## config.mk

```make
export PLATFORM = asap7
export DESIGN_NAME = note_sequencer
export DESIGN_NICKNAME = d
export VERILOG_FILES = /design/src/rtl/note_sequencer.sv
export SDC_FILE = /design/constraint.sdc
export NUM_CORES = 1
export LEC_CHECK = 0
export BUFFER_PORTS_ARGS = -buffer_cell BUFx2_ASAP7_75t_R
export CAP_MARGIN = 40
export CORE_MARGIN = 1
export CORE_UTILIZATION = 50
export CORNER = BC
export CTS_BUF_LIST = BUFx16f_ASAP7_75t_R
export CTS_CLUSTER_DIAMETER = 40
export DETAILED_ROUTE_END_ITERATION = 12
export PLACE_DENSITY = 0.72
export SLEW_MARGIN = 30
export SYNTH_ARGS = -nofsm -noshare
export SYNTH_HDL_FRONTEND = slang
export SYNTH_SLANG_ARGS = --single-unit
```

## constraint.sdc

```tcl
# times in ps, capacitances in fF
create_clock -name clk -period 350 [get_ports clk]
set_input_delay 70 -clock clk [delete_from_list [all_inputs] [get_ports clk]]
set_output_delay 70 -clock clk [all_outputs]
set_load 5 [all_outputs]
```

## src/rtl/note_sequencer.sv

```systemverilog
// note_sequencer: steps a sync note ROM, times each note, drives tone divider; NOTE_GAP_EN adds a silent gap after each note
module note_sequencer #(
    parameter int AW       = 6,
    parameter int TW       = 28,
    parameter int DW       = 8,
    parameter int TICK_DIV = 5_000_000,
    parameter int LOOP     = 0,
    parameter int GAP_CYC  = 2_500_000
) (
    input  logic             clk,
    input  logic             rst,
    input  logic             play,
    input  logic             stop,
    output logic [AW-1:0]    rom_addr,
    input  logic [TW+DW-1:0] rom_data,
    output logic [TW-1:0]    tone_word,
    output logic             tone_en,
    output logic             busy,
    output logic             note_strb,
    output logic             song_done
);
    localparam int CMAX = TICK_DIV > GAP_CYC ? TICK_DIV : GAP_CYC;
    localparam int CW   = $clog2(CMAX + 1);

    typedef enum logic [2:0] {
        IDLE, FETCH, WAIT, LOAD, PLAY
`ifdef NOTE_GAP_EN
        , GAP
`endif
    } state_t;

    state_t            state_q, state_d;
    logic              play_h_q, stop_h_q;
    logic [AW-1:0]     addr_q, addr_d;
    logic [TW-1:0]     word_q, word_d;
    logic              en_q, en_d;
    logic              strb_q, strb_d;
    logic              done_q, done_d;
    logic [CW-1:0]     tick_q, tick_d;
    logic [DW-1:0]     dur_q, dur_d;
    logic [TW+DW-1:0]  data_q, data_d;
    logic              play_edge, stop_edge, tick_wrap;
    logic [TW-1:0]     tone;
    logic [DW-1:0]     dur;

    assign play_edge = play & ~play_h_q;
    assign stop_edge = stop & ~stop_h_q;
    assign tick_wrap = tick_q == CW'(TICK_DIV - 1);
    assign tone      = data_q[TW+DW-1:DW];
    assign dur       = data_q[DW-1:0];

    // next-state and datapath: stop overrides everything outside IDLE
    always_comb begin
        state_d = state_q;
        addr_d  = addr_q;
        word_d  = word_q;
        en_d    = en_q;
        strb_d  = 1'b0;
        done_d  = 1'b0;
        tick_d  = tick_q;
        dur_d   = dur_q;
        data_d  = data_q;
        if (stop_edge && state_q != IDLE) begin
            state_d = IDLE;
            addr_d  = '0;
            word_d  = '0;
            en_d    = 1'b0;
            tick_d  = '0;
            dur_d   = '0;
        end else begin
            case (state_q)
                IDLE: if (play_edge && !stop_edge) begin
                    state_d = FETCH;
                    addr_d  = '0;
                end
                FETCH: state_d = WAIT;
                WAIT: begin
                    data_d  = rom_data;
                    state_d = LOAD;
                end
                LOAD: if (dur == '0) begin
                    addr_d  = '0;
                    state_d = LOOP != 0 ? FETCH : IDLE;
                    done_d  = LOOP == 0;
                    en_d    = LOOP != 0 ? en_q : 1'b0;
                end else begin
                    word_d  = tone;
                    en_d    = tone != '0;
                    dur_d   = dur;
                    tick_d  = '0;
                    strb_d  = 1'b1;
                    state_d = PLAY;
                end
                PLAY: begin
                    tick_d = tick_wrap ? '0 : tick_q + 1'b1;
                    if (tick_wrap) begin
                        dur_d = dur_q - 1'b1;
                        if (dur_q == DW'(1)) begin
                            addr_d = addr_q + 1'b1;
`ifdef NOTE_GAP_EN
                            en_d    = 1'b0;
                            state_d = GAP;
`else
                            state_d = FETCH;
`endif
                        end
                    end
                end
`ifdef NOTE_GAP_EN
                GAP: begin
                    tick_d  = tick_q == CW'(GAP_CYC - 1) ? '0 : tick_q + 1'b1;
                    state_d = tick_q == CW'(GAP_CYC - 1) ? FETCH : GAP;
                end
`endif
                default: state_d = IDLE;
            endcase
        end
    end

    // state and output registers; reset silences the buzzer immediately
    always_ff @(posedge clk or posedge rst) begin
        if (rst) begin
            state_q  <= IDLE;
            play_h_q <= 1'b0;
            stop_h_q <= 1'b0;
            addr_q   <= '0;
            word_q   <= '0;
            en_q     <= 1'b0;
            strb_q   <= 1'b0;
            done_q   <= 1'b0;
            tick_q   <= '0;
            dur_q    <= '0;
            data_q   <= '0;
        end else begin
            state_q  <= state_d;
            play_h_q <= play;
            stop_h_q <= stop;
            addr_q   <= addr_d;
            word_q   <= word_d;
            en_q     <= en_d;
            strb_q   <= strb_d;
            done_q   <= done_d;
            tick_q   <= tick_d;
            dur_q    <= dur_d;
            data_q   <= data_d;
        end
    end

    assign rom_addr  = addr_q;
    assign tone_word = word_q;
    assign tone_en   = en_q;
    assign busy      = state_q != IDLE;
    assign note_strb = strb_q;
    assign song_done = done_q;
endmodule
```

==> metrics.cfg, run 1 <==
[outcome]
outcome=finished clean

[synth]
synth_area_leaders=DFFASRHQNx1 (54%), OAI22x1 (6.9%), OA21x2 (6.5%), NAND2x1 (6.1%), INVx1 (2.9%)
syn_area_sq_um=76.4
synthAdderAreaFrac_pct=0
synth_flop_cell=DFFASRHQNx1
synth_area_per_cell_sq_um=0.161
synth-async-reset-ratio_pct=100
yosysSeqAreaShare_pct=54.1
synth.top_cell.area_share_pct=54.1
synth_comb_area_leader=compound AO/OA/AOI/OAI gates
yosysWarnings=1
synth_simple_gate_area_share_pct=18.5
ys_ff_latch=109
synth_xor_area_share_pct=1.26
synth_cells=474
synth_top_cell_by_area=DFFASRHQNx1
synth_compound_area_share_pct=20.5
ys_types=37

[worst_setup_path]
rr_worst_depth=6
required_ps=374
crit_buf_inv=0
cp.depth=6
path_cells=OR4x1 > OR3x1 > OR5x1 > OR3x1 > XOR2x2 > AND2x2
crit_top_cell=OR3x1
cp.arrival_ps=318
start_kind=flip-flop
crit_path_end_kind=flip-flop
cp_max_fo=15
crit_slowest_cell=OR3x1
path_class=reg -> reg
crit_family=simple AND/OR/NAND/NOR gates
r2r_start=tick_q[0]
slowest_delay_ps=58
startpoint=tick_q[0]

[pwr]
p_int_w=0.00133
ir_drop_uv=6530
swShare_pct=40.2
p_clk_share_pct=19.6
p_per_area_nw_per_um2=24200
power_frac_comb_pct=42.1
p_switching_w=0.000891
p_leak_nw=41.2
seq_power_share_pct=38.3

[timing]
worst_pin_slew_ps=151
finalCritPeriodShare_pct=83.9
maxSlewHeadroom_pct=52.8
slew_violations=0
setup_violations=0
period_needed_ps=294
skew_ps=4.08
tns_ps=0
max_freq_mhz=3410
rsz0062_at_grt=false
finalHoldViolCount=0

[routing]
vias=5079
drt-total-wl_mm=1.38
detail-route-antenna-nets=0
firstDrtPassIters=4
wl_per_cell_um=1.85
routed_via_density=6.80
drc=0
drtIter0Drc=139

[hold_path]
worstHoldPathCells=1
holdCritStartpoint=play
hold_class=in -> reg

[final_layout]
antenna_cells=0
mostFrequentLayoutCells=DFFASRHQNx1 (109), TIEHIx1 (109), BUFx2 (77)
instances_no_fill=747
area_growth_pct=20.4
final_cell_area_sq_um=91.9
final_layout_size_suffix_gt1_share_pct=30.7
nNetsFinal=692

[global_routing]
track_usage_pct=8.43
grt_max_degree=110
grt_pass1_wl_mm=2.30
grt-ovfl-total=0
grt_pass1_vias=4754

[floorplan]
rows=45
die_x_um=14.4
ios=78
start_util_pct=51.0
die_area_sq_um=206
die-height_um=14.4
core_area_sq_um=150

[clock_network]
postCtsHoldBufs=0
clk_path_buf_depth=2
cts-resized-gates=0
cts_inserted_buffers=9
postCtsSetupBuffers=0
clock_latency_ps=39
cts-root-buf=BUFx16f
clk_pin_slew_ps=11
cts_sinks=109
htree_levels=3
cts_tree=built

[placement]
hpwlAfterDp_um=981
dp.cells=730
gp_congestion=0.543
placed_cell_area_sq_um=87.9
portBuffers=77

[flow_run]
max-cap-violations=0

[worst paths after layout]
check	endpoint	slack [ps]
setup / recovery	tick_q[14]	56
hold / removal	play_h_q	31
setup reg to reg	tick_q[14]	56
hold reg to reg	dur_q[5]	38
max in group asynchronous	rom_addr[5]	236
min in group asynchronous	data_q[30]	46
[registers in the layout, indices dropped and copies added, names as in the netlist]
register	cells
rom_addr	6
song_done	1
stop_h_q	1
data_q	36
dur_q	8
tone_word	28
play_h_q	1
tick_q	23
state_q	3
note_strb	1
tone_en	1
[per-layer routing]
metal	share of wire [%]	track usage [%]	vias to the layer above	wire length, um
M1	-	-	1885	-
M7	0	0	-	0
M5	2.3	2.04	0	32
M6	0	0	0	0
M3	50	16.5	272	691
M2	38	19.7	2875	530
M4	9.2	3.20	47	127
[power groups by stage]
stage / combinational, W / sequential, W / clock, W
global route: 0.000977 / 0.000863 / 0.000453
CTS: 0.000936 / 0.000852 / 0.000438
detailed placement: 0.000933 / 0.000859 / 0
global placement: 0.000923 / 0.000857 / 0
floorplan: 0.000812 / 0.000828 / 0
finish: 0.000934 / 0.000851 / 0.000435
[cell families after synthesis]
logic type / count (synthesis)
buffers and inverters: 76
xor gates and xnor gates: 6
AOI/OAI and AO/OA: 129
and+or+nand+nor: 153
other: 1
DFF: 109
[stage by stage]
step | worst slack (ps) | power [W] | hold slack [ps] | utilization [%]
floorplan | 78.9 | 0.00164 | 36.3 | -
global placement | 63.4 | 0.00178 | 38.0 | 58.8
detailed placement | 61.3 | 0.00179 | 37.8 | 58.8
CTS | 57.8 | 0.00223 | 30.7 | 61.2
global route | 48.9 | 0.00229 | 29.7 | 61.4
finish | 56.4 | 0.00222 | 30.8 | 61.4
[Yosys cell counts, drive strengths merged, types with 11 or more instances]
| master | number |
|---|---|
| INV | 51 |
| OR2 | 11 |
| NAND2 | 53 |
| OA21 | 49 |
| AND3 | 23 |
| AND2 | 14 |
| OR3 | 18 |
| AND4 | 12 |
| OAI22 | 36 |
| DFFASRHQN | 109 |
| OAI21 | 13 |
| BUF | 25 |
[layout make-up]
cell class | instances | area [sq um]
flip-flops and latches | 109 | 41.3
repair buffers | 84 | 6.58
clock inverters | 7 | 0.787
clock buffers | 9 | 2.89
fillers | 764 | 57.7
multi-input cells | 288 | 30.7
well taps | 90 | 2.62
inverters | 51 | 2.25
tie cells | 109 | 4.77
Note: power is estimated with default switching activity, not from simulation.
==> run 2, diff against run 1 <==
==> constraint.sdc (replaced) <==
# times in ps, capacitances in fF
create_clock -name clk -period 300 [get_ports clk]
set_input_delay 60 -clock clk [delete_from_list [all_inputs] [get_ports clk]]
set_output_delay 60 -clock clk [all_outputs]
set_load 5 [all_outputs]
==> metrics.cfg, run 2 (same netlist as run 1, synthesis figures left out) <==
[clock_network]
clk_pin_slew_ps=12  ; was 11 ps
htree_levels=3  ; unchanged
postCtsHoldBufs=0  ; unchanged
cts_tree=built  ; unchanged
cts_inserted_buffers=9  ; unchanged
cts-root-buf=BUFx16f  ; unchanged
postCtsSetupBuffers=0  ; unchanged
clk_path_buf_depth=2  ; unchanged
cts_sinks=109  ; unchanged
clock_latency_ps=40  ; was 39 ps
cts-resized-gates=0  ; unchanged

[worst_setup_path]
crit_path_end_kind=flip-flop  ; unchanged
cp.arrival_ps=300  ; was 318 ps
cp_max_fo=9  ; was 15
rr_worst_depth=7  ; was 6
rrSetupSlack_ps=23  ; was 56 ps
r2r_start=tick_q[2]  ; was tick_q[0]
timing.rr.end=tick_q[18]  ; was tick_q[14]
required_ps=323  ; was 374 ps
crit_slowest_cell=DFFASRHQNx1  ; was OR3x1
slowest_delay_ps=52  ; was 58 ps
path_cells=OR4x1 > OR3x1 > OR5x1 > OR3x1 > BUFx3 > OAI21x1 > OA211x2  ; was OR4x1 > OR3x1 > OR5x1 > OR3x1 > XOR2x2 > AND2x2
path_class=reg -> reg  ; unchanged
start_kind=flip-flop  ; unchanged
crit_top_cell=OR3x1  ; unchanged

[global_routing]
grt-ovfl-total=0  ; unchanged
grt_max_degree=45  ; was 110
grt_pass1_wl_mm=2.30  ; unchanged
track_usage_pct=8.52  ; was 8.43%
grt_pass1_vias=4722  ; was 4754

[pwr]
p_leak_nw=42.0  ; was 41.2 nW
power_w=0.00262  ; was 0.00222 W
swShare_pct=40.3  ; was 40.2%
seq_power_share_pct=37.8  ; was 38.3%
ir_drop_uv=7930  ; was 6530 uV
power_frac_comb_pct=42.2  ; was 42.1%
p_switching_w=0.00106  ; was 0.000891 W
p_int_w=0.00156  ; was 0.00133 W
p_per_area_nw_per_um2=28200  ; was 24200 nW/um^2
p_clk_share_pct=20.0  ; was 19.6%

[floorplan]
ios=78  ; unchanged
core_area_sq_um=150  ; unchanged
rows=45  ; unchanged
die-height_um=14.4  ; unchanged
start_util_pct=51.0  ; unchanged
die_x_um=14.4  ; unchanged
die_area_sq_um=206  ; unchanged

[final_layout]
fillCellCount=727  ; was 764
instances_no_fill=753  ; was 747
nNetsFinal=698  ; was 692
post-route-util_pct=62.1  ; was 61.4%
antenna_cells=0  ; unchanged
final_layout_size_suffix_gt1_share_pct=31.4  ; was 30.7%
mostFrequentLayoutCells=DFFASRHQNx1 (109), TIEHIx1 (109), BUFx2 (77)  ; unchanged
largest_reg_flops=36  ; unchanged
area_growth_pct=21.7  ; was 20.4%
top_register=data_q  ; unchanged

[timing]
maxSlewHeadroom_pct=52.8  ; about the same
finalCritPeriodShare_pct=92.3  ; was 83.9%
period_needed_ps=277  ; was 294 ps
slew_violations=0  ; unchanged
skew_ps=3.70  ; was 4.08 ps
worst_pin_slew_ps=151  ; about the same
rsz0062_at_grt=false  ; unchanged
tns_ps=0  ; unchanged
finalHoldViolCount=0  ; unchanged
setup_violations=0  ; unchanged
max_freq_mhz=3610  ; was 3410 MHz

[hold_path]
min_to=play_h_q  ; unchanged
hold_class=in -> reg  ; unchanged
holdCritStartpoint=play  ; unchanged
worstHoldPathCells=1  ; unchanged

[placement]
portBuffers=77  ; unchanged
hpwlAfterDp_mm=1.03  ; was 981 um
dp.cells=737  ; was 730
gp_congestion=0.546  ; was 0.543

[routing]
routed_via_density=6.87  ; was 6.80
firstDrtPassIters=4  ; unchanged
detail-route-antenna-nets=0  ; unchanged
drc=0  ; unchanged
wl_per_cell_um=1.87  ; was 1.85 um
drtIter0Drc=104  ; was 139
vias=5170  ; was 5079
drt-total-wl_mm=1.41  ; was 1.38 mm

[flow_run]
max-cap-violations=0  ; unchanged

[outcome]
outcome=finished clean  ; unchanged

[run 2: changes by cell type in the layout (fill, tap and decap cells not counted), sizes merged]
cell / before / now
CKINVDC: 1 / 3
BUF: 93 / 99
INV: 57 / 55
[run 2: layer usage]
metal	up-vias	wire length (um)	global-route usage [%]
M4	50	135	2.63
M7	-	0	0
M5	0	47	3.03
M2	2918	525	19.8
M1	1897	-	-
M3	305	700	16.5
M6	0	0	0
[run 2: power groups by stage]
stage                     Combinational [W]  Clock [W]  Sequential, W
after global placement              0.00110          0       0.000996
final                               0.00111   0.000524       0.000991
after global routing                0.00116   0.000544        0.00100
after detailed placement            0.00111          0        0.00100
after CTS                           0.00111   0.000526       0.000991
after floorplan                    0.000947          0       0.000966
[run 2: layout make-up]
class / instances / area [sq um] / area share [%]
clock buffers: 9 / 2.89 / 3.11
flip-flops and latches: 109 / 41.3 / 44.5
clock inverters: 7 / 1.31 / 1.41
inverters: 51 / 2.25 / 2.42
multi-input cells: 288 / 30.7 / 33.0
repair buffers: 90 / 7.04 / 7.58
well taps: 90 / 2.62 / 2.83
tie cells: 109 / 4.77 / 5.13
[run 2: worst max-delay path by stage]
stage                         start          to  slack, ps  cells past startpoint
after floorplan                 rst   data_q[0]         39                      1
after global placement    tick_q[2]  tick_q[18]         33                      7
after detailed placement  tick_q[2]  tick_q[18]         28                      7
after CTS                 tick_q[2]  tick_q[18]         24                      7
after global routing      tick_q[2]  tick_q[18]         15                      7
final                     tick_q[2]  tick_q[18]         23                      7
[run 2: worst max-delay path, delay by kind of cell (launching register included)]
kind | cells | cell delay [ps]
flip-flops | 1 | 52
AO/OA/AOI/OAI | 2 | 32
AND/OR/NAND/NOR | 4 | 148
buffers and inverters | 1 | 28
[run 2: per-stage QoR]
stage,hold slack [ps],cell area [sq um],worst slack [ps]
after floorplan,36.3,81.1,38.9
after global placement,37.9,88.7,33.1
after detailed placement,37.9,88.7,27.8
after CTS,20.0,92.9,23.7
after global routing,18.6,92.9,14.8
final,20.1,92.9,23.1
